The PDK used here is IHP SG13G2 with a modified .lib file: the timing, capacitance and power values were changed, while the .lef, .gds and wire RC files are unchanged. All results below are for the modified .lib, and differ from what the original PDK gives.

--- src/rtl/mmio_uart_tx.sv ---
// Memory-mapped 8N1 UART transmitter with a TX FIFO and programmable baud divider.
// Define UART_TX_IRQ_EN to build the registered "FIFO drained" interrupt and CTRL[1].
module mmio_uart_tx #(
    parameter logic [31:0] BASE_ADDR   = 32'h0000_1000,
    parameter int          FIFO_DEPTH  = 8,
    parameter logic [15:0] DEFAULT_DIV = 16'd868
) (
    input  logic        clk,
    input  logic        rst_n,
    input  logic [31:0] m_addr,
    input  logic [31:0] m_data,
    input  logic        m_rnw,
    input  logic        m_sel,
    output logic [31:0] s_data,
    output logic        tx,
    output logic        irq
);
    localparam int PTR_W = (FIFO_DEPTH > 1) ? $clog2(FIFO_DEPTH) : 1;
    localparam int CNT_W = PTR_W + 1;

    typedef enum logic [1:0] {S_IDLE, S_START, S_DATA, S_STOP} state_t;

    logic             hit;
    logic             wr_en;
    logic [1:0]       reg_idx;
    logic             push_req;
    logic             push;
    logic             pop;
    logic             full;
    logic             empty;
    logic             busy;
    logic [15:0]      div_m1;
    logic [31:0]      count_ext;
    logic [31:0]      ctrl_rd;
    logic             unused_bits;

    logic [7:0]       fifo_mem [FIFO_DEPTH];
    logic [PTR_W-1:0] wr_ptr_reg;
    logic [PTR_W-1:0] rd_ptr_reg;
    logic [CNT_W-1:0] count_reg;
    logic             overflow_reg;
    logic [15:0]      div_reg;
    logic             enable_reg;

    state_t           state_reg, state_next;
    logic [15:0]      baud_cnt_reg, baud_cnt_next;
    logic [2:0]       bit_idx_reg, bit_idx_next;
    logic [7:0]       shift_reg, shift_next;

    assign hit      = m_sel & (m_addr[31:4] == BASE_ADDR[31:4]);
    assign wr_en    = hit & ~m_rnw;
    assign reg_idx  = m_addr[3:2];
    assign count_ext = 32'(count_reg);
    assign unused_bits = ^{m_addr[1:0], m_data[31:16], count_ext[31:4]};

    assign full     = (count_reg == CNT_W'(FIFO_DEPTH));
    assign empty    = (count_reg == '0);
    assign pop      = (state_reg == S_IDLE) & enable_reg & ~empty;
    assign push_req = wr_en & (reg_idx == 2'd0);
    // A push into a full FIFO still fits when the head leaves in the same cycle.
    assign push     = push_req & (~full | pop);

    // A divider of 0 behaves as 1, so the reload value saturates at 0.
    assign div_m1   = (div_reg == 16'd0) ? 16'd0 : div_reg - 16'd1;

    always_ff @(posedge clk) begin
        if (push) begin
            fifo_mem[wr_ptr_reg] <= m_data[7:0];
        end
    end

    always_ff @(posedge clk or negedge rst_n) begin
        if (!rst_n) begin
            wr_ptr_reg   <= '0;
            rd_ptr_reg   <= '0;
            count_reg    <= '0;
            overflow_reg <= 1'b0;
        end else begin
            if (push) begin
                wr_ptr_reg <= wr_ptr_reg + PTR_W'(1);
            end
            if (pop) begin
                rd_ptr_reg <= rd_ptr_reg + PTR_W'(1);
            end
            if (push && !pop) begin
                count_reg <= count_reg + CNT_W'(1);
            end else if (pop && !push) begin
                count_reg <= count_reg - CNT_W'(1);
            end
            if (push_req && full && !pop) begin
                overflow_reg <= 1'b1;
            end else if (wr_en && reg_idx == 2'd1 && m_data[3]) begin
                overflow_reg <= 1'b0;
            end
        end
    end

    always_ff @(posedge clk or negedge rst_n) begin
        if (!rst_n) begin
            div_reg    <= DEFAULT_DIV;
            enable_reg <= 1'b0;
        end else if (wr_en) begin
            if (reg_idx == 2'd2) begin
                div_reg <= m_data[15:0];
            end
            if (reg_idx == 2'd3) begin
                enable_reg <= m_data[0];
            end
        end
    end

    always_ff @(posedge clk or negedge rst_n) begin
        if (!rst_n) begin
            state_reg    <= S_IDLE;
            baud_cnt_reg <= '0;
            bit_idx_reg  <= '0;
            shift_reg    <= '0;
        end else begin
            state_reg    <= state_next;
            baud_cnt_reg <= baud_cnt_next;
            bit_idx_reg  <= bit_idx_next;
            shift_reg    <= shift_next;
        end
    end

    always_comb begin
        state_next    = state_reg;
        baud_cnt_next = baud_cnt_reg;
        bit_idx_next  = bit_idx_reg;
        shift_next    = shift_reg;
        case (state_reg)
            S_IDLE: begin
                if (pop) begin
                    shift_next    = fifo_mem[rd_ptr_reg];
                    baud_cnt_next = div_m1;
                    state_next    = S_START;
                end
            end
            S_START: begin
                if (baud_cnt_reg == 16'd0) begin
                    baud_cnt_next = div_m1;
                    bit_idx_next  = 3'd0;
                    state_next    = S_DATA;
                end else begin
                    baud_cnt_next = baud_cnt_reg - 16'd1;
                end
            end
            S_DATA: begin
                if (baud_cnt_reg == 16'd0) begin
                    baud_cnt_next = div_m1;
                    if (bit_idx_reg == 3'd7) begin
                        state_next = S_STOP;
                    end else begin
                        bit_idx_next = bit_idx_reg + 3'd1;
                        shift_next   = shift_reg >> 1;
                    end
                end else begin
                    baud_cnt_next = baud_cnt_reg - 16'd1;
                end
            end
            S_STOP: begin
                if (baud_cnt_reg == 16'd0) begin
                    state_next = S_IDLE;
                end else begin
                    baud_cnt_next = baud_cnt_reg - 16'd1;
                end
            end
            default: state_next = S_IDLE;
        endcase
    end

    // Line level is decoded from state so reset drives tx high without waiting for a clock.
    always_comb begin
        tx   = 1'b1;
        busy = 1'b1;
        case (state_reg)
            S_IDLE:  busy = 1'b0;
            S_START: tx   = 1'b0;
            S_DATA:  tx   = shift_reg[0];
            default: tx   = 1'b1;
        endcase
    end

`ifdef UART_TX_IRQ_EN
    logic irq_en_reg;
    logic irq_reg;

    always_ff @(posedge clk or negedge rst_n) begin
        if (!rst_n) begin
            irq_en_reg <= 1'b0;
            irq_reg    <= 1'b0;
        end else begin
            if (wr_en && reg_idx == 2'd3) begin
                irq_en_reg <= m_data[1];
            end
            irq_reg <= irq_en_reg & empty & ~busy;
        end
    end

    assign irq     = irq_reg;
    assign ctrl_rd = {30'd0, irq_en_reg, enable_reg};
`else
    assign irq     = 1'b0;
    assign ctrl_rd = {31'd0, enable_reg};
`endif

    always_comb begin
        s_data = '0;
        if (hit && m_rnw) begin
            case (reg_idx)
                2'd1:    s_data = {24'd0, count_ext[3:0], overflow_reg, empty, full, busy};
                2'd2:    s_data = {16'd0, div_reg};
                2'd3:    s_data = ctrl_rd;
                default: s_data = '0;
            endcase
        end
    end
endmodule

--- config.mk ---
export PLATFORM = ihp-sg13g2
export DESIGN_NAME = mmio_uart_tx
export DESIGN_NICKNAME = d
export VERILOG_FILES = /design/src/rtl/mmio_uart_tx.sv
export SDC_FILE = /design/constraint.sdc
export NUM_CORES = 1
export LEC_CHECK = 0
export ABC_AREA = 1
export BUFFER_PORTS_ARGS = -buffer_cell sg13g2_buf_2
export CORE_MARGIN = 25
export CORE_UTILIZATION = 29
export CTS_CLUSTER_SIZE = 5
export DETAILED_ROUTE_END_ITERATION = 10
export HOLD_SLACK_MARGIN = 0.05
export LIB_FILES = /design/modified/sg13g2_stdcell_typ_1p20V_25C.lib
export SLEW_MARGIN = 20
export SYNTH_ARGS = -nofsm -noshare
export SYNTH_HDL_FRONTEND = slang
export SYNTH_SLANG_ARGS = --single-unit
--- constraint.sdc ---
create_clock -name clk -period 1.9 [get_ports clk]
set_clock_uncertainty 0.15 [all_clocks]
set_input_delay 0.095 -clock clk [delete_from_list [all_inputs] [get_ports clk]]
set_output_delay 0.095 -clock clk [all_outputs]
set_load 0.05 [all_outputs]
--- ihp-sg13g2_excerpts/config.mk ---
# Excerpt of ihp-sg13g2/config.mk
# A value set with ?= is a default, which the design's own settings replace.
export DONT_USE_CELLS += \
sg13g2_lgcp_1 \
sg13g2_sighold \
sg13g2_slgcp_1 \
sg13g2_dfrbp_2
export IO_PLACER_V ?= Metal2
export IO_PLACER_H ?= Metal3
export CORE_MARGIN ?= 17.5
export PLACE_DENSITY ?= 0.65
export MIN_ROUTING_LAYER    ?= Metal2
export MAX_ROUTING_LAYER    ?= Metal5
--- ihp-sg13g2_excerpts/tech.lef ---
# Excerpt of ihp-sg13g2/lef/sg13g2_tech.lef
LAYER Metal1
  TYPE ROUTING ;
  DIRECTION HORIZONTAL ;
  PITCH 0.42 ;
  WIDTH 0.16 ;
END Metal1
LAYER Metal2
  TYPE ROUTING ;
  DIRECTION VERTICAL ;
  PITCH 0.48 ;
  WIDTH 0.20 ;
END Metal2
LAYER Metal3
  TYPE ROUTING ;
  DIRECTION HORIZONTAL ;
  PITCH 0.42 ;
  WIDTH 0.20 ;
END Metal3
LAYER Metal4
  TYPE ROUTING ;
  DIRECTION VERTICAL ;
  PITCH 0.48 ;
  WIDTH 0.20 ;
END Metal4
LAYER Metal5
  TYPE ROUTING ;
  DIRECTION HORIZONTAL ;
  PITCH 0.42 ;
  WIDTH 0.20 ;
END Metal5
# Excerpt of ihp-sg13g2/lef/sg13g2_stdcell.lef
SITE CoreSite
  CLASS CORE ;
  SIZE 0.48 BY 3.78 ;
END CoreSite
--- ihp-sg13g2_excerpts/setRC.tcl ---
# Excerpt of ihp-sg13g2/setRC.tcl
# Resistance in kohm and capacitance in pF, per um of wire. Final timing uses extracted values instead.
set_layer_rc -layer Metal2 -resistance 2.53519E-03 -capacitance 1.69121E-04
set_layer_rc -layer Metal3 -resistance 1.54329E-03 -capacitance 1.82832E-04
set_layer_rc -layer Metal4 -resistance 6.31424E-04 -capacitance 1.66454E-04
set_layer_rc -layer Metal5 -resistance 6.84051E-04 -capacitance 8.57431E-05
set_wire_rc -signal -resistance 2.07259E-03 -capacitance 1.73072E-04
set_wire_rc -clock -resistance 2.48603E-03 -capacitance 1.44812E-04
--- ihp-sg13g2_excerpts/modified/cells.lib ---
/* modified .lib (not the original values) */
/* Excerpt of the modified library that the flow read. Cells: for some kinds of gate, the type with
   the most total area after synthesis (run 1). Some cells of the worst setup path after synthesis
   (run 1) are included. Delay tables are given for some arcs of that path, cut to the rows and
   columns near its slews and loads. Of an arc's conditions, only those that set its delay on the
   path are kept. The other tables are samples, cut to their first index points. Everything else is
   left out. */
/* /design/modified/sg13g2_stdcell_typ_1p20V_25C.lib (modified) */
library (sg13g2_stdcell_typ_1p20V_25C) {
  delay_model : table_lookup;
  capacitive_load_unit (1,pf);
  leakage_power_unit : "1pW";
  time_unit : "1ns";
  voltage_unit : "1V";
  input_threshold_pct_fall : 50;
  input_threshold_pct_rise : 50;
  nom_voltage : 1.2;
  output_threshold_pct_fall : 50;
  output_threshold_pct_rise : 50;
  slew_lower_threshold_pct_fall : 20;
  slew_lower_threshold_pct_rise : 20;
  slew_upper_threshold_pct_fall : 80;
  slew_upper_threshold_pct_rise : 80;
  power_lut_template (POWER_7x7ds1) {
    variable_1 : input_transition_time;
    variable_2 : total_output_net_capacitance;
  }
  lu_table_template (TIMING_DELAY_7x7ds1) {
    variable_1 : input_net_transition;
    variable_2 : total_output_net_capacitance;
  }
  power_lut_template (passive_POWER_7x1ds1) {
    variable_1 : input_transition_time;
  }
  cell (sg13g2_a21oi_1) {
    area : 9.072;
    cell_leakage_power : 172.86;
    pin (Y) {
      direction : "output";
      function : "!((A1*A2)+B1)";
      timing () {
        related_pin : "B1";
        timing_sense : negative_unate;
        timing_type : combinational;
        when : "(A1 * !A2)";
        cell_fall (TIMING_DELAY_7x7ds1) {
          index_1 ("0.0186, 0.0966, 0.174");
          index_2 ("0.001, 0.0234, 0.039");
          values ( \
            "0.0198124, 0.0661743, 0.0970812", \
            "0.0392032, 0.107265, 0.140871", \
            "0.0495217, 0.137967, 0.177365" \
          );
        }
      }
    }
    pin (A1) {
      direction : "input";
      capacitance : 0.00268239;
    }
    pin (A2) {
      direction : "input";
      capacitance : 0.00271405;
    }
    pin (B1) {
      direction : "input";
      capacitance : 0.00256168;
    }
  }
  cell (sg13g2_and2_1) {
    area : 9.072;
    cell_leakage_power : 207.791;
    pin (X) {
      direction : "output";
      function : "(A*B)";
      timing () {
        related_pin : "A";
        timing_sense : positive_unate;
        timing_type : combinational;
        cell_rise (TIMING_DELAY_7x7ds1) {
          index_1 ("0.0186, 0.0966");
          index_2 ("0.001, 0.0234, 0.039");
          values ( \
            "0.0497231, 0.101311, 0.134089", \
            "0.0738654, 0.126184, 0.158904" \
          );
        }
      }
    }
    pin (A) {
      direction : "input";
      capacitance : 0.00289852;
    }
    pin (B) {
      direction : "input";
      capacitance : 0.00289118;
    }
  }
  cell (sg13g2_buf_1) {
    area : 7.2576;
    cell_leakage_power : 217.324;
    pin (X) {
      direction : "output";
      function : "A";
    }
    pin (A) {
      direction : "input";
      capacitance : 0.00199178;
    }
  }
  cell (sg13g2_buf_8) {
    area : 23.5872;
    pin (X) {
      direction : "output";
      function : "A";
      timing () {
        related_pin : "A";
        timing_sense : positive_unate;
        timing_type : combinational;
        cell_fall (TIMING_DELAY_7x7ds1) {
          index_1 ("0.0186, 0.0966");
          index_2 ("0.001, 0.1872");
          values ( \
            "0.0434982, 0.088723", \
            "0.0691366, 0.115196" \
          );
        }
      }
    }
    pin (A) {
      direction : "input";
      capacitance : 0.00753789;
    }
  }
  cell (sg13g2_dfrbpq_1) {
    area : 48.9888;
    cell_leakage_power : 612.619;
    pin (Q) {
      direction : "output";
      function : "IQ";
      timing () {
        related_pin : "CLK";
        timing_sense : non_unate;
        timing_type : rising_edge;
        cell_fall (TIMING_DELAY_7x7ds1) {
          index_1 ("0.0186, 0.0966");
          index_2 ("0.001, 0.0234, 0.039");
          values ( \
            "0.126514, 0.171477, 0.199859", \
            "0.157353, 0.202419, 0.230914" \
          );
        }
      }
    }
    pin (CLK) {
      direction : "input";
      capacitance : 0.00210496;
      internal_power () {
        rise_power (passive_POWER_7x1ds1) {
          index_1 ("0.0186, 0.0966, 0.174");
          values ( \
            "0.0101631, 0.00980766, 0.00983195" \
          );
        }
      }
    }
    pin (D) {
      direction : "input";
      capacitance : 0.00107891;
    }
    pin (RESET_B) {
      direction : "input";
      capacitance : 0.00386586;
    }
    ff (IQ,IQN) {
      clear : "RESET_B'";
      clocked_on : "CLK";
      next_state : "D";
    }
  }
  cell (sg13g2_inv_1) {
    area : 5.4432;
    cell_leakage_power : 86.9444;
    pin (Y) {
      direction : "output";
      function : "!(A)";
    }
    pin (A) {
      direction : "input";
      capacitance : 0.00283878;
    }
  }
  cell (sg13g2_inv_4) {
    area : 10.8864;
    pin (Y) {
      direction : "output";
      function : "!(A)";
      timing () {
        related_pin : "A";
        timing_sense : negative_unate;
        timing_type : combinational;
        cell_fall (TIMING_DELAY_7x7ds1) {
          index_1 ("0.0186, 0.0966");
          index_2 ("0.001, 0.0936");
          values ( \
            "0.0131743, 0.0584126", \
            "0.025904, 0.0953184" \
          );
        }
      }
    }
    pin (A) {
      direction : "input";
      capacitance : 0.0111089;
    }
  }
  cell (sg13g2_mux2_1) {
    area : 18.144;
    cell_leakage_power : 460.654;
    pin (X) {
      direction : "output";
      function : "(!S*A0)+(S*A1)";
      timing () {
        related_pin : "A0";
        timing_sense : positive_unate;
        timing_type : combinational;
        cell_rise (TIMING_DELAY_7x7ds1) {
          index_1 ("0.0186, 0.0966, 0.174");
          index_2 ("0.001, 0.0234");
          values ( \
            "0.0451022, 0.0854183", \
            "0.0653764, 0.105882", \
            "0.0791729, 0.120189" \
          );
        }
      }
    }
    pin (A0) {
      direction : "input";
      capacitance : 0.00261372;
    }
    pin (A1) {
      direction : "input";
      capacitance : 0.00271153;
    }
    pin (S) {
      direction : "input";
      capacitance : 0.00474729;
    }
  }
  cell (sg13g2_nand2_1) {
    area : 7.2576;
    cell_leakage_power : 120.243;
    pin (Y) {
      direction : "output";
      function : "!(A*B)";
      internal_power () {
        related_pin : "B";
        rise_power (POWER_7x7ds1) {
          index_1 ("0.0186, 0.0966, 0.174");
          index_2 ("0.001, 0.0234");
          values ( \
            "0.00145779, 0.00156805", \
            "0.00134379, 0.00146632", \
            "0.00143073, 0.00142023" \
          );
        }
      }
    }
    pin (A) {
      direction : "input";
      capacitance : 0.00242418;
    }
    pin (B) {
      direction : "input";
      capacitance : 0.00250162;
    }
  }
  cell (sg13g2_nand2_2) {
    area : 10.8864;
    pin (Y) {
      direction : "output";
      function : "!(A*B)";
      timing () {
        related_pin : "A";
        timing_sense : negative_unate;
        timing_type : combinational;
        cell_rise (TIMING_DELAY_7x7ds1) {
          index_1 ("0.0186, 0.0966");
          index_2 ("0.001, 0.0468, 0.078");
          values ( \
            "0.0222848, 0.0944955, 0.141772", \
            "0.0424794, 0.140994, 0.189911" \
          );
        }
      }
    }
    pin (A) {
      direction : "input";
      capacitance : 0.00469696;
    }
    pin (B) {
      direction : "input";
      capacitance : 0.00479903;
    }
  }
  cell (sg13g2_nor2_1) {
    area : 7.2576;
    cell_leakage_power : 159.213;
    pin (Y) {
      direction : "output";
      function : "!(A+B)";
    }
    pin (A) {
      direction : "input";
      capacitance : 0.00301027;
    }
    pin (B) {
      direction : "input";
      capacitance : 0.00288987;
    }
  }
  cell (sg13g2_nor2_2) {
    area : 10.8864;
    pin (Y) {
      direction : "output";
      function : "!(A+B)";
      timing () {
        related_pin : "B";
        timing_sense : negative_unate;
        timing_type : combinational;
        cell_rise (TIMING_DELAY_7x7ds1) {
          index_1 ("0.0186, 0.0966, 0.174, 0.3294");
          index_2 ("0.001, 0.0234, 0.039");
          values ( \
            "0.0326139, 0.104283, 0.152224", \
            "0.0541641, 0.139904, 0.188921", \
            "0.0652533, 0.169694, 0.223046", \
            "0.080632, 0.215247, 0.280021" \
          );
        }
      }
    }
    pin (A) {
      direction : "input";
      capacitance : 0.00574529;
    }
    pin (B) {
      direction : "input";
      capacitance : 0.00554828;
    }
  }
  cell (sg13g2_o21ai_1) {
    area : 9.072;
    cell_leakage_power : 163.366;
    pin (Y) {
      direction : "output";
      function : "!((A1+A2)*B1)";
      timing () {
        related_pin : "A1";
        timing_sense : negative_unate;
        timing_type : combinational;
        cell_rise (TIMING_DELAY_7x7ds1) {
          index_1 ("0.0186, 0.0966, 0.174");
          index_2 ("0.001, 0.0234");
          values ( \
            "0.0661731, 0.221391", \
            "0.0943948, 0.253472", \
            "0.112745, 0.280927" \
          );
        }
      }
      internal_power () {
        related_pin : "B1";
        rise_power (POWER_7x7ds1) {
          index_1 ("0.0186, 0.0966");
          index_2 ("0.001, 0.0234");
          values ( \
            "0.00117378, 0.00152972", \
            "0.00106748, 0.00136613" \
          );
        }
      }
    }
    pin (A1) {
      direction : "input";
      capacitance : 0.00357384;
    }
    pin (A2) {
      direction : "input";
      capacitance : 0.00354104;
    }
    pin (B1) {
      direction : "input";
      capacitance : 0.00340221;
    }
  }
  cell (sg13g2_tiehi) {
    area : 7.2576;
    cell_leakage_power : 116.713;
    pin (L_HI) {
      direction : "output";
      function : "1";
    }
  }
  cell (sg13g2_xnor2_1) {
    area : 14.5152;
    cell_leakage_power : 346.685;
    pin (Y) {
      direction : "output";
      function : "!(A^B)";
      timing () {
        related_pin : "A";
        timing_sense : non_unate;
        timing_type : combinational;
        cell_rise (TIMING_DELAY_7x7ds1) {
          index_1 ("0.0186, 0.0966, 0.174");
          index_2 ("0.001, 0.0234");
          values ( \
            "0.0522203, 0.178958", \
            "0.0786603, 0.20984", \
            "0.0950853, 0.236512" \
          );
        }
      }
    }
    pin (A) {
      direction : "input";
      capacitance : 0.00511583;
    }
    pin (B) {
      direction : "input";
      capacitance : 0.00463036;
    }
  }
}
Results with the modified .lib:
# --- Word level (Yosys, flattened, before mapping) ---
# Memory sizes are Yosys's and may differ from the RTL's.
# Cells that the tools add are included.
classes:
  order_cmp: 0
  reduce_logical: 25
  bitwise_logic: 10
  muxes: 29
  multipliers: 0
  shift: 0
  addsub: 7
  div_mod_pow: 0
  eq_ne: 16
ops:
  columns: ["op", "n"]
  rows:
  - ["$pmux W16 S3", 2]
  - ["$mux W16", 5]
  - ["$logic_not A16 Y1", 2]
  - ["$sub A16 B1 Y16 const B", 2]
  - ["$eq A28 B9 Y1 const B", 1]
  - ["$mux W8", 3]
  - ["$pmux W8 S2", 1]
  - ["$ne A2 B2 Y1 const B", 7]
  - ["$mux W2", 5]
  - ["$add A3 B1 Y3 const B", 3]
  - ["$mux W3", 3]
  - ["$eq A2 B2 Y1 const B", 4]
  - ["$mux W4", 2]
  - ["$pmux W2 S4", 1]
  - ["$reduce_and A4 Y1", 2]
  - ["$reduce_bool A2 Y1", 4]
  - ["$logic_and A1 B1 Y1", 7]
  - ["$and A1 B1 Y1", 6]
  - ["$pmux W3 S2", 1]
  - ["$reduce_and A2 Y1", 3]
  - ["$mux W1", 5]
  - ["$reduce_and A5 Y1", 1]
  - ["$add A4 B1 Y4 const B", 1]
  - ["$eq A2 B1 Y1 const B", 2]
  - ["other kinds (10)", 14]
totals:
  reg_bits: 57
  mem_bits_rw: 64
  latch_bits: 0
  out_inout_bits: 34
  word_cells: 98
  in_bits: 68
  n_memories: 1
  mem_bits_ro: 0
memory_table:
  columns: ["name", "depth", "width", "read_ports", "rd_ports_with_merged_regs", "write_ports", "line", "rtl"]
  rows:
  - ["fifo_mem", 8, 8, 1, 0, 1, "37", "logic [7:0] fifo_mem [FIFO_DEPTH];"]

# --- Longest topological paths before layout ---
# Gate-level depths: netlist (run 1).
logic_depth:
  depth_word: 9
  mapped_depth: 14
  ltp_nobuf: 13

# --- Worst setup path before layout (run 1) ---
# OpenSTA, ideal clock, no wires.
synth_timing:
  path_kind: "flip-flop to flip-flop"
  from: "register baud_cnt_reg[0]"
  to: "register baud_cnt_reg[11]"
  setup_ns: 0.099
  path_slack_ns: 0.269
  required_time_ns: 1.651
  path_stages_with_launch: 14
  arrival_ns: 1.382
  path_buffers: 1
  synth_period_minus_slack_ns: 1.631
  cell_sequence: "dfrbpq_1 nor2_2 nand4_1 nor2_2 nand4_1 nor2_2 nand3_1 inv_1 nand3_1 nand2_2 inv_4 buf_8 nor2_2 a21oi_1"
synth_via:
  elab_chain_cells: 3
  word_cells_on_any_way: 7
  cone_classes: "1 x add/sub; 1 x eq/ne; 3 x mux; 2 x reduce/logical"
synth_lines:
  columns: ["element", "line", "rtl"]
  rows:
  - ["from (decl)", "46", "logic [15:0] baud_cnt_reg, baud_cnt_next;"]
  - ["from (signal assigned)", "120", "baud_cnt_reg <= baud_cnt_next;"]
  - ["$sub A16 B1 Y16 or $logic_not A16 Y1 (tied branches)", null, null]
  - ["$mux W16 (tied with other cells)", "140, 149", null]
  - ["$pmux W16 S3 or $reduce_and A2 Y1 (tied branches)", null, null]
# Parallel ways exist; a longest one is shown, timed or not. The select of a mux whose other input is x is not followed.
# A chain may end at the register's enable or synchronous reset.

# --- Worst setup path after layout (run 1) ---
layout_timing:
  from: "register baud_cnt_reg[0]"
  to: "register shift_reg[1]"
layout_via:
  elab_chain_cells: 3
layout_lines:
  columns: ["element", "line", "rtl"]
  rows:
  - ["$logic_not A16 Y1", "149", "if (baud_cnt_reg == 16'd0) begin"]
  - ["$ne A2 B2 Y1 (no source line)", null, null]
  - ["$reduce_and A4 Y1 (no source line)", null, null]
  - ["to (signal assigned)", "122", "shift_reg <= shift_next;"]
  - ["to (decl)", "48", "logic [7:0] shift_reg, shift_next;"]
# No other way between the ends.

# --- Cells and area after synthesis (run 1), for the excerpt's cell types ---
synth_cells_by_type:
  columns: ["lib_cell", "n", "total_area_um2"]
  rows:
  - ["dfrbpq_1", 121, 5927.6]
  - ["nand2_1", 113, 820.1]
  - ["o21ai_1", 88, 798.3]
  - ["a21oi_1", 67, 607.8]
  - ["nor2_1", 62, 450.0]
  - ["buf_1", 61, 442.7]
  - ["xnor2_1", 30, 435.5]
  - ["inv_1", 62, 337.5]
  - ["mux2_1", 14, 254.0]
  - ["nor2_2", 12, 130.6]
  - ["and2_1", 7, 63.5]
  - ["buf_8", 2, 47.2]
  - ["inv_4", 1, 10.9]
  - ["nand2_2", 1, 10.9]
  - ["tiehi", 1, 7.3]
  - ["other types (17)", 173, 1712.3]
  - ["all cells", 815, 12056.2]

# --- Slew, load and delay along the worst setup path after synthesis (run 1) ---
# OpenSTA, ideal clock, no wires.
synth_launch:
  path_kind: "flip-flop to flip-flop"
  launch_clk_at_ns: 0.0000
synth_path_arcs:
  columns: ["lib_cell", "pins", "edges", "input_slew_ns", "output_load_pF", "arc_delay_ns"]
  rows:
  - ["dfrbpq_1", "CLK->Q", "rise->fall", 0.0000, 0.0197, 0.1567]
  - ["nor2_2", "A->Y", "fall->rise", 0.0559, 0.0071, 0.0732]
  - ["nand4_1", "A->Y", "rise->fall", 0.0546, 0.0125, 0.1771]
  - ["nor2_2", "B->Y", "fall->rise", 0.1884, 0.0096, 0.1076]
  - ["nand4_1", "A->Y", "rise->fall", 0.0894, 0.0152, 0.2168]
  - ["nor2_2", "B->Y", "fall->rise", 0.2217, 0.0121, 0.1263]
  - ["nand3_1", "A->Y", "rise->fall", 0.1059, 0.0098, 0.1420]
  - ["inv_1", "A->Y", "fall->rise", 0.1252, 0.0024, 0.0402]
  - ["nand3_1", "A->Y", "rise->fall", 0.0315, 0.0046, 0.0768]
  - ["nand2_2", "A->Y", "fall->rise", 0.0712, 0.0321, 0.0970]
  - ["inv_4", "A->Y", "rise->fall", 0.0923, 0.0271, 0.0444]
  - ["buf_8", "A->X", "fall->fall", 0.0315, 0.0540, 0.0606]
  - ["nor2_2", "B->Y", "fall->rise", 0.0248, 0.0026, 0.0396]
  - ["a21oi_1", "B1->Y", "rise->fall", 0.0344, 0.0011, 0.0239]
synth_capture:
  arrival_ns: 1.3822
  required_time_ns: 1.6511
  path_slack_ns: 0.2689

Results with the modified .lib:
==> metrics.md, run 1 <==
| Metric | Value |
|---|---|
| Routed len/inst | `roughly 24 um` |
| Pwr/cell area | `between 400 and 500 nW/um^2` |
| Clock Sinks | `between 100 and 150` |
| Worst-Margin Slew | `0.275 ns` |
| Mean post-synth cell area | `14.8 um^2` |
| Worst-path maximum fanout | `8` |
| Static leakage | `~3300 nW` |
| Core box area | `40,700 um^2` |
| Mapped cell area | `approximately 12,000 um^2` |
| Tap cells | `0` |
| Share of cells above drive strength 1 | `between 10% and 20%` |
| Syn Inst Count | `a little over 800` |
| Largest register FFs | `64` |
| First-pass GRT wire length | `a little under 40 mm` |
| CTS Buf Count | `between 40 and 50` |
| Total Routing Usage GR | `a little over 5%` |
| Fin. max-slew vios | `0` |
| Worst setup path class | `register to register` |
| Worst-case clock buffer depth | `3` |
| Register area share after synthesis | `between 40% and 50%` |
| Worst hold slack | `around 0.076 ns` |
| Die Width | `around 250 um` |
| Die ar. | `roughly 64,000 um^2` |
| Final Hold Fails | `0` |
| F_max | `between 500 and 600 MHz` |
| RSZ-0062 raised after global routing | `no` |
| Drt total wl | `about 25 mm` |
| Total I/O pin count | `102` |
| Final ANT Viol Nets | `0` |
| Aggregate global routing overflow | `0` |
| Layout net count | `1,114` |
| Routability cong. | `around 0.48` |
| Port Buffers | `66` |
| Vias in the first global route | `6,026` |
| Htree depth | `5` |
| CTS root buffer | `buf_8` |
| Clock transition at path regs | `around 0.010 ns` |
| Worst path arrival time | `~1.7 ns` |
| Setup-failing EPs final | `0` |
| Maxcap violations | `0` |
| Pre-Repair DR Iteration Count | `4` |
| Die Ht | `254 um` |
| Max-fanout violation count | `1` |
| Multi-input gate area | `5230 um^2` |
| Drt via density | `between 5 and 6` |
| Largest net degree at the start of global routing | `17` |
| Seq cells post-synth | `around 120` |
| Status | `complete, but fails checks` |
| Unique masters post-synth | `32` |
| Worst IR drop on VDD | `between 7 and 8 mV` |
| Top FF cell, synth | `dfrbpq_1` |
| CP startpoint kind | `register` |
| Setup TNS | `0 ns` |
| Row cnt | `53` |
| Synth-to-Final Area Change | `26.5%` |
| Worst Hold Class | `register to register` |
| Worst-skew pair later-pin latency | `between 0.2 and 0.25 ns` |
| Critical Path RT | `~1.9 ns` |
| CTS tree | `done` |
| Crit share post-route | `about nine tenths` |
| Initial antenna violation count | `0` |
| DP HPWL | `approximately 19 mm` |
| Via count | `just under 6,000` |
| Fill count | `roughly 2,600` |
| Failing checks | `fanout limit` |
| Critical Path End Type | `register` |
| YS warnings | `1` |
| Antenna diodes | `0` |
| DR DRC count | `0` |
| Starting Density | `slightly below 30%` |
| Final Non-Filler Cells | `about 1,100` |
| Placed insts | `967` |
| Slew headroom | `between 80% and 90%` |
| Min Tclk post-route | `roughly 1.7 ns` |
| DR iter-0 viols | `between 300 and 400` |
| Register Area | `between 5000 and 6000 um^2` |
repair_timing:
action	CTS	global route
gates resized for setup	0	1
setup buffers	0	5
endpoints found under the hold margin	58	0
endpoints found under the setup margin	0	26
hold buffers	23	0
where the power goes:
| part | internal [mW] | switching, mW | total [mW] |
|---|---|---|---|
| clock | 2.96 | 0.870 | 3.83 |
| sequential | 3.19 | 0.00501 | 3.19 |
| combinational | 0.118 | 0.171 | 0.290 |
| total | 6.26 | 1.05 | 7.31 |
cells by family after synthesis:
family,synth area share [%]
and+or+nand+nor,23.5
AOI/OAI and AO/OA,13.8
buffers and inverters,7.39
DFF,49.2
xor gates and xnor gates,3.97
muxes,2.11
other,0.120
layer usage:
metal	part of all wire, %	wire length [um]	GRT usage, %	vias to the layer above
Metal1	-	-	-	3188
Metal4	1.9	475	0.0468	2
Metal5	0.028	7	0	-
Metal2	58	14500	13.7	2664
Metal3	40	10000	7.67	91
stage by stage:
step	setup WS [ns]	total power [mW]	instance area, um^2	util (%)
6_report	0.159	7.31	15200	37.5
5_1_grt	0.000902	7.50	15200	37.5
4_1_cts	0.121	7.32	15200	37.4
3_5_place_dp	0.128	3.45	13300	32.6
3_3_place_gp	0.146	3.45	13300	32.6
2_1_floorplan	0.269	3.36	12600	-
critical path: stages (launching register included):
cell      delay (ns)
dfrbpq_1        0.18
nor2_2          0.08
nand4_1         0.16
nor2_2          0.12
nand4_1         0.13
buf_1           0.07
nor2_2          0.09
nand4_1         0.14
buf_1           0.08
buf_1           0.04
buf_1           0.06
a22oi_1         0.08
buf_1           0.13
nand2_1         0.08
o21ai_1         0.04
cell usage in the layout, fill, tap and decap left out, types with 35 or more instances in the layout:
master and count:
dfrbpq_1 121, nand2_1 113, o21ai_1 88, buf_2 77, buf_1 74, a21oi_1 67
tiehi 64, inv_1 62, nor2_1 62, nand3_1 58, nand2b_1 35
cells in the mapped netlist, types with 2 or more instances:
cell type | number | share of area, %
nor3_1 | 21 | 1.6
buf_1 | 61 | 3.7
a21oi_1 | 67 | 5.0
nor2b_1 | 2 | 0.15
xor2_1 | 3 | 0.36
a221oi_1 | 5 | 0.60
nor4_1 | 5 | 0.45
xnor2_1 | 30 | 3.6
nor2_1 | 62 | 3.7
nand2_1 | 113 | 6.8
buf_2 | 5 | 0.38
o21ai_1 | 88 | 6.6
nand2b_1 | 35 | 2.6
dfrbpq_1 | 121 | 49
nand4_1 | 16 | 1.4
nor2_2 | 12 | 1.1
mux2_1 | 14 | 2.1
a22oi_1 | 14 | 1.3
inv_1 | 62 | 2.8
and2_1 | 7 | 0.53
nor3_2 | 3 | 0.41
nand3_1 | 58 | 4.4
buf_8 | 2 | 0.39
path summary, 6_finish.rpt:
kind                                end  depth (start not counted)  slack, ns            start
max                        shift_reg[1]                         14       0.16  baud_cnt_reg[0]
min reg2reg                shift_reg[0]                          1       0.08     shift_reg[0]
min                        shift_reg[0]                          1       0.08     shift_reg[0]
max reg2reg                shift_reg[1]                         14       0.16  baud_cnt_reg[0]
min in group asynchronous    div_reg[8]                          2       0.12            rst_n
max in group asynchronous  shift_reg[1]                          5       1.06            rst_n
final cells by class:
cell class                 instances  area share [%]
sequential                       121            38.9
multi-input combinational        560            34.3
timing repair buffer             169            10.3
clock buffer                      56            10.3
tie                               81            3.86
inverter                          64            2.33
Power figures use the tool's default switching activity.
==> run 2, diff against run 1 <==
--- a/config.mk
+++ b/config.mk
@@ -7,12 +7,14 @@
 export LEC_CHECK = 0
 export ABC_AREA = 1
 export BUFFER_PORTS_ARGS = -buffer_cell sg13g2_buf_2
+export CORE_ASPECT_RATIO = 1.2
 export CORE_MARGIN = 25
-export CORE_UTILIZATION = 29
+export CORE_UTILIZATION = 58
 export CTS_CLUSTER_SIZE = 5
 export DETAILED_ROUTE_END_ITERATION = 10
 export HOLD_SLACK_MARGIN = 0.05
 export LIB_FILES = /design/modified/sg13g2_stdcell_typ_1p20V_25C.lib
+export PLACE_DENSITY = 0.82
 export SLEW_MARGIN = 20
 export SYNTH_ARGS = -nofsm -noshare
 export SYNTH_HDL_FRONTEND = slang
Results with the modified .lib:
==> run 2 against run 1 <==
Against the previous run:
- the run still ends with fanout limit unresolved
- first-iteration DRC count rose by 41%
- register-to-register slack got worse by 0.05 ns
- final area rose by 0.27%
- sequential power barely moved
- wire length rose by 0.75%
- largest power group unchanged
- highest routed layer is now Metal4
==> metrics.md, run 2 (same netlist as run 1, synthesis figures left out) <==
| Metric | Value |
|---|---|
| Routability cong. | `0.547 (was 0.476)` |
| Synth-to-Final Area Change | `26.8% (was 26.5%)` |
| Pwr/cell area | `478 nW/um^2 (was 480 nW/um^2)` |
| Routed len/inst | `23.8 um (about the same)` |
| Top delay family on crit path | `simple AND/OR/NAND/NOR gates (unchanged)` |
| F_max | `558 MHz (was 574 MHz)` |
| Worst slack, placed | `0.136 ns (was 0.128 ns)` |
| Worst-case clock buffer depth | `3 (unchanged)` |
| Min Tclk post-route | `1.79 ns (was 1.74 ns)` |
| Starting Density | `59.4% (was 29.6%)` |
| Largest register FFs | `64 (unchanged)` |
| DP HPWL | `18.4 mm (was 19.1 mm)` |
| Worst IR drop on VDD | `8.58 mV (was 7.79 mV)` |
| Antenna diodes | `0 (unchanged)` |
| Critical Path RT | `1.87 ns (about the same)` |
| Overall power after layout | `7.30 mW (was 7.31 mW)` |
| DR iter-0 viols | `426 (was 303)` |
| Crit path buffers/inverters | `2 (was 5)` |
| Worst reg-to-reg setup slack | `0.11 ns (was 0.16 ns)` |
| CTS tree | `done (unchanged)` |
| Total Routing Usage GR | `9.01% (was 5.19%)` |
| Slowest stage delay, CP | `0.24 ns (was 0.18 ns)` |
| Setup-failing EPs final | `0 (unchanged)` |
| Final ANT Viol Nets | `0 (unchanged)` |
| Clock transition at path regs | `0.01 ns (about the same)` |
| Final Non-Filler Cells | `1,057 (was 1,051)` |
| Die ar. | `37,800 um^2 (was 64,500 um^2)` |
| Status | `complete, but fails checks (unchanged)` |
| Die Ht | `208 um (was 254 um)` |
| Worst setup path class | `register to register (unchanged)` |
| Pre-Repair DR Iteration Count | `4 (unchanged)` |
| Worst-path maximum fanout | `6 (was 8)` |
| RR Startpoint | `div_reg[0] (was baud_cnt_reg[0])` |
| Drt via density | `5.95 (was 5.66)` |
| Static leakage | `784 nW (was 3290 nW)` |
| Slew headroom | `88.4% (was 89.0%)` |
| Commonest non-fill, non-tap cells in the layout | `121 x dfrbpq_1, 113 x nand2_1, 88 x o21ai_1 (unchanged)` |
| First-pass GRT wire length | `39.4 mm (was 39.3 mm)` |
| Worst Hold Class | `register to register (unchanged)` |
| Core box area | `20,300 um^2 (was 40,700 um^2)` |
| Tap cells | `0 (unchanged)` |
| Row cnt | `41 (was 53)` |
| Total I/O pin count | `102 (unchanged)` |
| Placed insts | `974 (was 967)` |
| Slowest CP cell | `nor3_1 (was dfrbpq_1)` |
| Die Width | `182 um (was 254 um)` |
| Largest net degree at the start of global routing | `17 (unchanged)` |
| Grt peak-use layer | `Metal2 (unchanged)` |
| Worst-Margin Slew | `0.291 ns (was 0.275 ns)` |
| Metal2 GRT Util | `25.3% (was 13.7%)` |
| Port Buffers | `66 (unchanged)` |
| Commonest non-fill, non-tap cell in the layout | `dfrbpq_1 (unchanged)` |
| Capture point of the worst path | `baud_cnt_reg[4] (was shift_reg[1])` |
| R2r endpoint | `baud_cnt_reg[4] (was shift_reg[1])` |
| Worst path arrival time | `1.76 ns (was 1.71 ns)` |
| Post-route design area | `15,300 um^2 (was 15,200 um^2)` |
| Initial antenna violation count | `0 (unchanged)` |
| Vias in the first global route | `6,093 (was 6,026)` |
| Failing checks | `fanout limit (unchanged)` |
| Grt Metal3 use | `11.9% (was 7.67%)` |
| Aggregate global routing overflow | `0 (unchanged)` |
| Post-DP Area | `13,300 um^2 (about the same)` |
| CTS Buf Count | `49 (unchanged)` |
| Layout net count | `1,120 (was 1,114)` |
| Post-route setup slack | `0.107 ns (was 0.159 ns)` |
| Cells along the critical path | `nor3_2 > nand3_1 > nor3_2 > nand4_1 > nor3_1 > nand4_1 > buf_2 > buf_1 > nand3_1 > a21oi_1 (was nor2_2 > nand4_1 > nor2_2 > nand4_1 > buf_1 > nor2_2 > nand4_1 > buf_1 > buf_1 > buf_1 > a22oi_1 > buf_1 > nand2_1 > o21ai_1)` |
| Share of cells above drive strength 1 | `14.0% (was 14.1%)` |
| CP startpoint kind | `register (unchanged)` |
| DR DRC count | `0 (unchanged)` |
| Critical Path End Type | `register (unchanged)` |
| CTS root buffer | `buf_8 (unchanged)` |
| Via count | `6,285 (was 5,945)` |
| Worst setup path start | `div_reg[0] (was baud_cnt_reg[0])` |
| Max-fanout violation count | `1 (unchanged)` |
| Fin. max-slew vios | `0 (unchanged)` |
| Reg2reg path depth | `10 (was 14)` |
| Critical path depth | `10 (was 14)` |
| GRT Metal4 Usage | `0.651% (was 0.0468%)` |
| Htree depth | `5 (unchanged)` |
| Clock Sinks | `121 (unchanged)` |
| Maxcap violations | `0 (unchanged)` |
| Final Hold Fails | `0 (unchanged)` |
| Worst hold slack | `0.0763 ns (was 0.0758 ns)` |
| Worst-skew pair later-pin latency | `0.22 ns (was 0.23 ns)` |
| Crit share post-route | `94.4% (was 91.6%)` |
| Drt total wl | `25.2 mm (was 25.0 mm)` |
==> run 2: area by class of cell <==
class / instances / area [um^2]
clock buffer: 56 / 1570
sequential: 121 / 5930
inverter: 64 / 356
tie: 81 / 588
timing repair buffer: 175 / 1620
multi-input combinational: 560 / 5230
fill: 864 / 5020
==> run 2: worst min path at each step <==
stage | startpoint | cells after the start | to
3_3_place_gp | m_data[9] | 2 | div_reg[9]
3_5_place_dp | m_data[8] | 2 | div_reg[8]
2_1_floorplan | rst_n | 0 | baud_cnt_reg[0]
6_report | shift_reg[0] | 1 | shift_reg[0]
4_1_cts | m_data[8] | 3 | div_reg[8]
5_1_grt | m_data[9] | 3 | div_reg[9]
==> run 2: report_power, final <==
| part | total, mW | internal (mW) | switching (mW) |
|---|---|---|---|
| clock network | 3.82 | 2.96 | 0.862 |
| logic | 0.290 | 0.116 | 0.174 |
| registers | 3.19 | 3.19 | 0.00496 |
==> run 2: timing repair <==
item                       in CTS  in global routing
setup endpoints to repair       0                 27
gates resized for setup         0                  1
setup buffers                   0                  5
hold endpoints to repair       69                  0
hold buffers                   22                  0
==> run 2: metal layers <==
metal	up-vias	routed length [um]
Metal1	3203	-
Metal2	2847	14300
Metal3	235	9370
Metal4	0	1560
Metal5	-	0
==> run 2: worst register-to-register path, delay by kind of cell, from the launching register on <==
kind	cells	stage delay [ns]
DFF	1	0.18
and+or+nand+nor	7	1.14
buffers and inverters	2	0.16
AOI/OAI and AO/OA	1	0.07
==> run 2: stage by stage <==
stage | util (%) | TNS, ns
floorplan | - | 0
global placement | 65.5 | 0
detailed placement | 65.5 | 0
CTS | 75.0 | 0
global route | 75.3 | -0.343
finish | 75.3 | 0
==> run 3, diff against run 2 <==
--- a/config.mk
+++ b/config.mk
@@ -12,6 +12,7 @@
 export CORE_UTILIZATION = 58
 export CTS_CLUSTER_SIZE = 5
 export DETAILED_ROUTE_END_ITERATION = 10
+export GPL_TIMING_DRIVEN = 0
 export HOLD_SLACK_MARGIN = 0.05
 export LIB_FILES = /design/modified/sg13g2_stdcell_typ_1p20V_25C.lib
 export PLACE_DENSITY = 0.82
Results with the modified .lib:
==> run 3 against run 2 <==
Against the previous run:
- the run still ends with fanout limit unresolved
- hold slack got worse by 0.0026 ns
- worst setup slack worse by 0.021 ns
- critical path depth increased by 6
- wire length is 11% higher
- clock-buffer cell count unchanged
- sequential cell count stayed put
- largest power group unchanged
- highest routed layer is now Metal5
==> metrics.md, run 3 (same netlist as run 1, synthesis figures left out) <==
| Metric | Value |
|---|---|
| Port Buffers | `66 (unchanged)` |
| Failing checks | `fanout limit (unchanged)` |
| Via count | `6,577 (was 6,285)` |
| Worst-case clock buffer depth | `3 (unchanged)` |
| Tap cells | `0 (unchanged)` |
| Worst setup path class | `register to register (unchanged)` |
| CP startpoint kind | `register (unchanged)` |
| Commonest non-fill, non-tap cells in the layout | `120 x dfrbpq_1, 113 x nand2_1, 107 x buf_1 (was 121 x dfrbpq_1, 113 x nand2_1, 88 x o21ai_1)` |
| Worst Hold Class | `register to register (unchanged)` |
| Clock Sinks | `121 (unchanged)` |
| Die Width | `182 um (unchanged)` |
| Overall power after layout | `7.35 mW (was 7.30 mW)` |
| Commonest non-fill, non-tap cell in the layout | `dfrbpq_1 (unchanged)` |
| Die ar. | `37,800 um^2 (unchanged)` |
| Metal2 GRT Util | `28.5% (was 25.3%)` |
| Routed len/inst | `25.5 um (was 23.8 um)` |
| Core Util, Final | `77.1% (was 75.3%)` |
| Slowest CP cell | `nand3_1 (was nor3_1)` |
| Critical Path RT | `1.87 ns (about the same)` |
| DR iter-0 viols | `529 (was 426)` |
| Cells along the critical path | `nor2_2 > nand4_1 > buf_1 > buf_2 > nor2_2 > nand4_1 > buf_2 > nor2_2 > nand3_1 > inv_1 > nand3_1 > nand2_2 > buf_8 > buf_1 > a21oi_1 > a21oi_1 (was nor3_2 > nand3_1 > nor3_2 > nand4_1 > nor3_1 > nand4_1 > buf_2 > buf_1 > nand3_1 > a21oi_1)` |
| Worst-skew pair later-pin latency | `0.23 ns (was 0.22 ns)` |
| Max-fanout violation count | `1 (unchanged)` |
| Min Tclk post-route | `1.81 ns (was 1.79 ns)` |
| Vias in the first global route | `6,352 (was 6,093)` |
| Reg2reg path depth | `16 (was 10)` |
| DR DRC count | `0 (unchanged)` |
| DP HPWL | `20.4 mm (was 18.4 mm)` |
| GRT Metal4 Usage | `0.603% (was 0.651%)` |
| Drt total wl | `28.0 mm (was 25.2 mm)` |
| Worst path arrival time | `1.78 ns (was 1.76 ns)` |
| Setup TNS | `0 ns (unchanged)` |
| Row cnt | `41 (unchanged)` |
| Fin. max-slew vios | `0 (unchanged)` |
| R2r endpoint | `baud_cnt_reg[14] (was baud_cnt_reg[4])` |
| Drt via density | `5.99 (was 5.95)` |
| Core box area | `20,300 um^2 (unchanged)` |
| Htree depth | `5 (unchanged)` |
| Routability cong. | `0.543 (was 0.547)` |
| Starting Density | `59.4% (unchanged)` |
| Pwr/cell area | `469 nW/um^2 (was 478 nW/um^2)` |
| Capture point of the worst path | `baud_cnt_reg[14] (was baud_cnt_reg[4])` |
| Layout net count | `1,161 (was 1,120)` |
| Worst-Margin Slew | `0.323 ns (was 0.291 ns)` |
| CTS root buffer | `buf_8 (unchanged)` |
| Worst reg-to-reg setup slack | `0.09 ns (was 0.11 ns)` |
| F_max | `551 MHz (was 558 MHz)` |
| Initial antenna violation count | `0 (unchanged)` |
| Grt peak-use layer | `Metal2 (unchanged)` |
| Final ANT Viol Nets | `0 (unchanged)` |
| Status | `complete, but fails checks (unchanged)` |
| Maxcap violations | `0 (unchanged)` |
| Final Hold Fails | `0 (unchanged)` |
| CTS Buf Count | `49 (unchanged)` |
| Crit share post-route | `95.5% (was 94.4%)` |
| WHS Path Cells | `1 (unchanged)` |
| Aggregate global routing overflow | `0 (unchanged)` |
| Largest net degree at the start of global routing | `17 (unchanged)` |
| Critical Path End Type | `register (unchanged)` |
| Die Ht | `208 um (unchanged)` |
| Clock transition at path regs | `0.02 ns (was 0.01 ns)` |
| Worst-path maximum fanout | `8 (was 6)` |
| Placed insts | `1,005 (was 974)` |
| Total Routing Usage GR | `10.1% (was 9.01%)` |
| Share of cells above drive strength 1 | `15.6% (was 14.0%)` |
| Pre-Repair DR Iteration Count | `4 (unchanged)` |
| Worst IR drop on VDD | `7.12 mV (was 8.58 mV)` |
| CP dominant cell by count | `nor2_2` |
| Worst setup path start | `baud_cnt_reg[1] (was div_reg[0])` |
| Setup-failing EPs final | `0 (unchanged)` |
| Slowest stage delay, CP | `0.19 ns (was 0.24 ns)` |
| Synth-to-Final Area Change | `29.9% (was 26.8%)` |
| First-pass GRT wire length | `43.1 mm (was 39.4 mm)` |
| Static leakage | `741 nW (was 784 nW)` |
| RR Startpoint | `baud_cnt_reg[1] (was div_reg[0])` |
| Final Non-Filler Cells | `1,098 (was 1,057)` |
| Largest register FFs | `64 (unchanged)` |
| CTS tree | `done (unchanged)` |
| Antenna diodes | `0 (unchanged)` |
| Total I/O pin count | `102 (unchanged)` |
| Grt Metal3 use | `13.2% (was 11.9%)` |
| Slew headroom | `87.1% (was 88.4%)` |
run 3: repair_timing:
| item | in CTS | in global routing |
|---|---|---|
| hold endpoints to repair | 35 | 1 |
| hold buffers | 20 | 1 |
| setup buffers | 7 | 9 |
| pin swaps | 3 | 10 |
| setup endpoints to repair | 74 | 70 |
| gates resized for setup | 4 | 20 |
run 3: through the flow:
step / cell area [um^2] / setup WS [ns] / hold WS [ns]
2_1_floorplan: 12600 / 0.269 / 0.0170
5_1_grt: 15700 / -0.0657 / 0.0752
3_5_place_dp: 13600 / -0.218 / 0.0624
3_3_place_gp: 13200 / -0.0461 / 0.0593
4_1_cts: 15500 / 0.0112 / 0.0539
6_report: 15700 / 0.0856 / 0.0736
run 3: worst max-delay path: cells and delay by family, from the launching register on:
| family | cells | cell delay, ns |
|---|---|---|
| AOI/OAI and AO/OA | 2 | 0.13 |
| buffers and inverters | 6 | 0.42 |
| DFF | 1 | 0.16 |
| and+or+nand+nor | 8 | 0.85 |
run 3: routing by layer:
| layer | vias up | routed length, um |
|---|---|---|
| Metal5 | - | 17 |
| Metal4 | 4 | 2060 |
| Metal3 | 293 | 10300 |
| Metal2 | 2997 | 15600 |
| Metal1 | 3283 | - |
run 3: power by group:
part | switching, mW | total, mW | internal, mW
Combinational | 0.188 | 0.323 | 0.135
Sequential | 0.00414 | 3.19 | 3.19
Clock | 0.875 | 3.83 | 2.96
run 3: worst min path at each step:
| stage | end | start |
|---|---|---|
| after floorplan | baud_cnt_reg[0] | rst_n |
| after global placement | div_reg[9] | m_data[9] |
| after detailed placement | div_reg[8] | m_data[8] |
| after CTS | wr_ptr_reg[0] | m_addr[2] |
| after global routing | div_reg[10] | m_data[10] |
| final | shift_reg[0] | shift_reg[0] |
run 3: layout make-up:
type / instances / area (um^2)
Sequential cell: 121 / 5930
Multi-Input combinational cell: 560 / 5270
Fill cell: 835 / 4650
Clock buffer: 56 / 1570
Timing Repair Buffer: 148 / 1400
Tie cell: 81 / 588
Buffer: 68 / 548
Inverter: 64 / 356
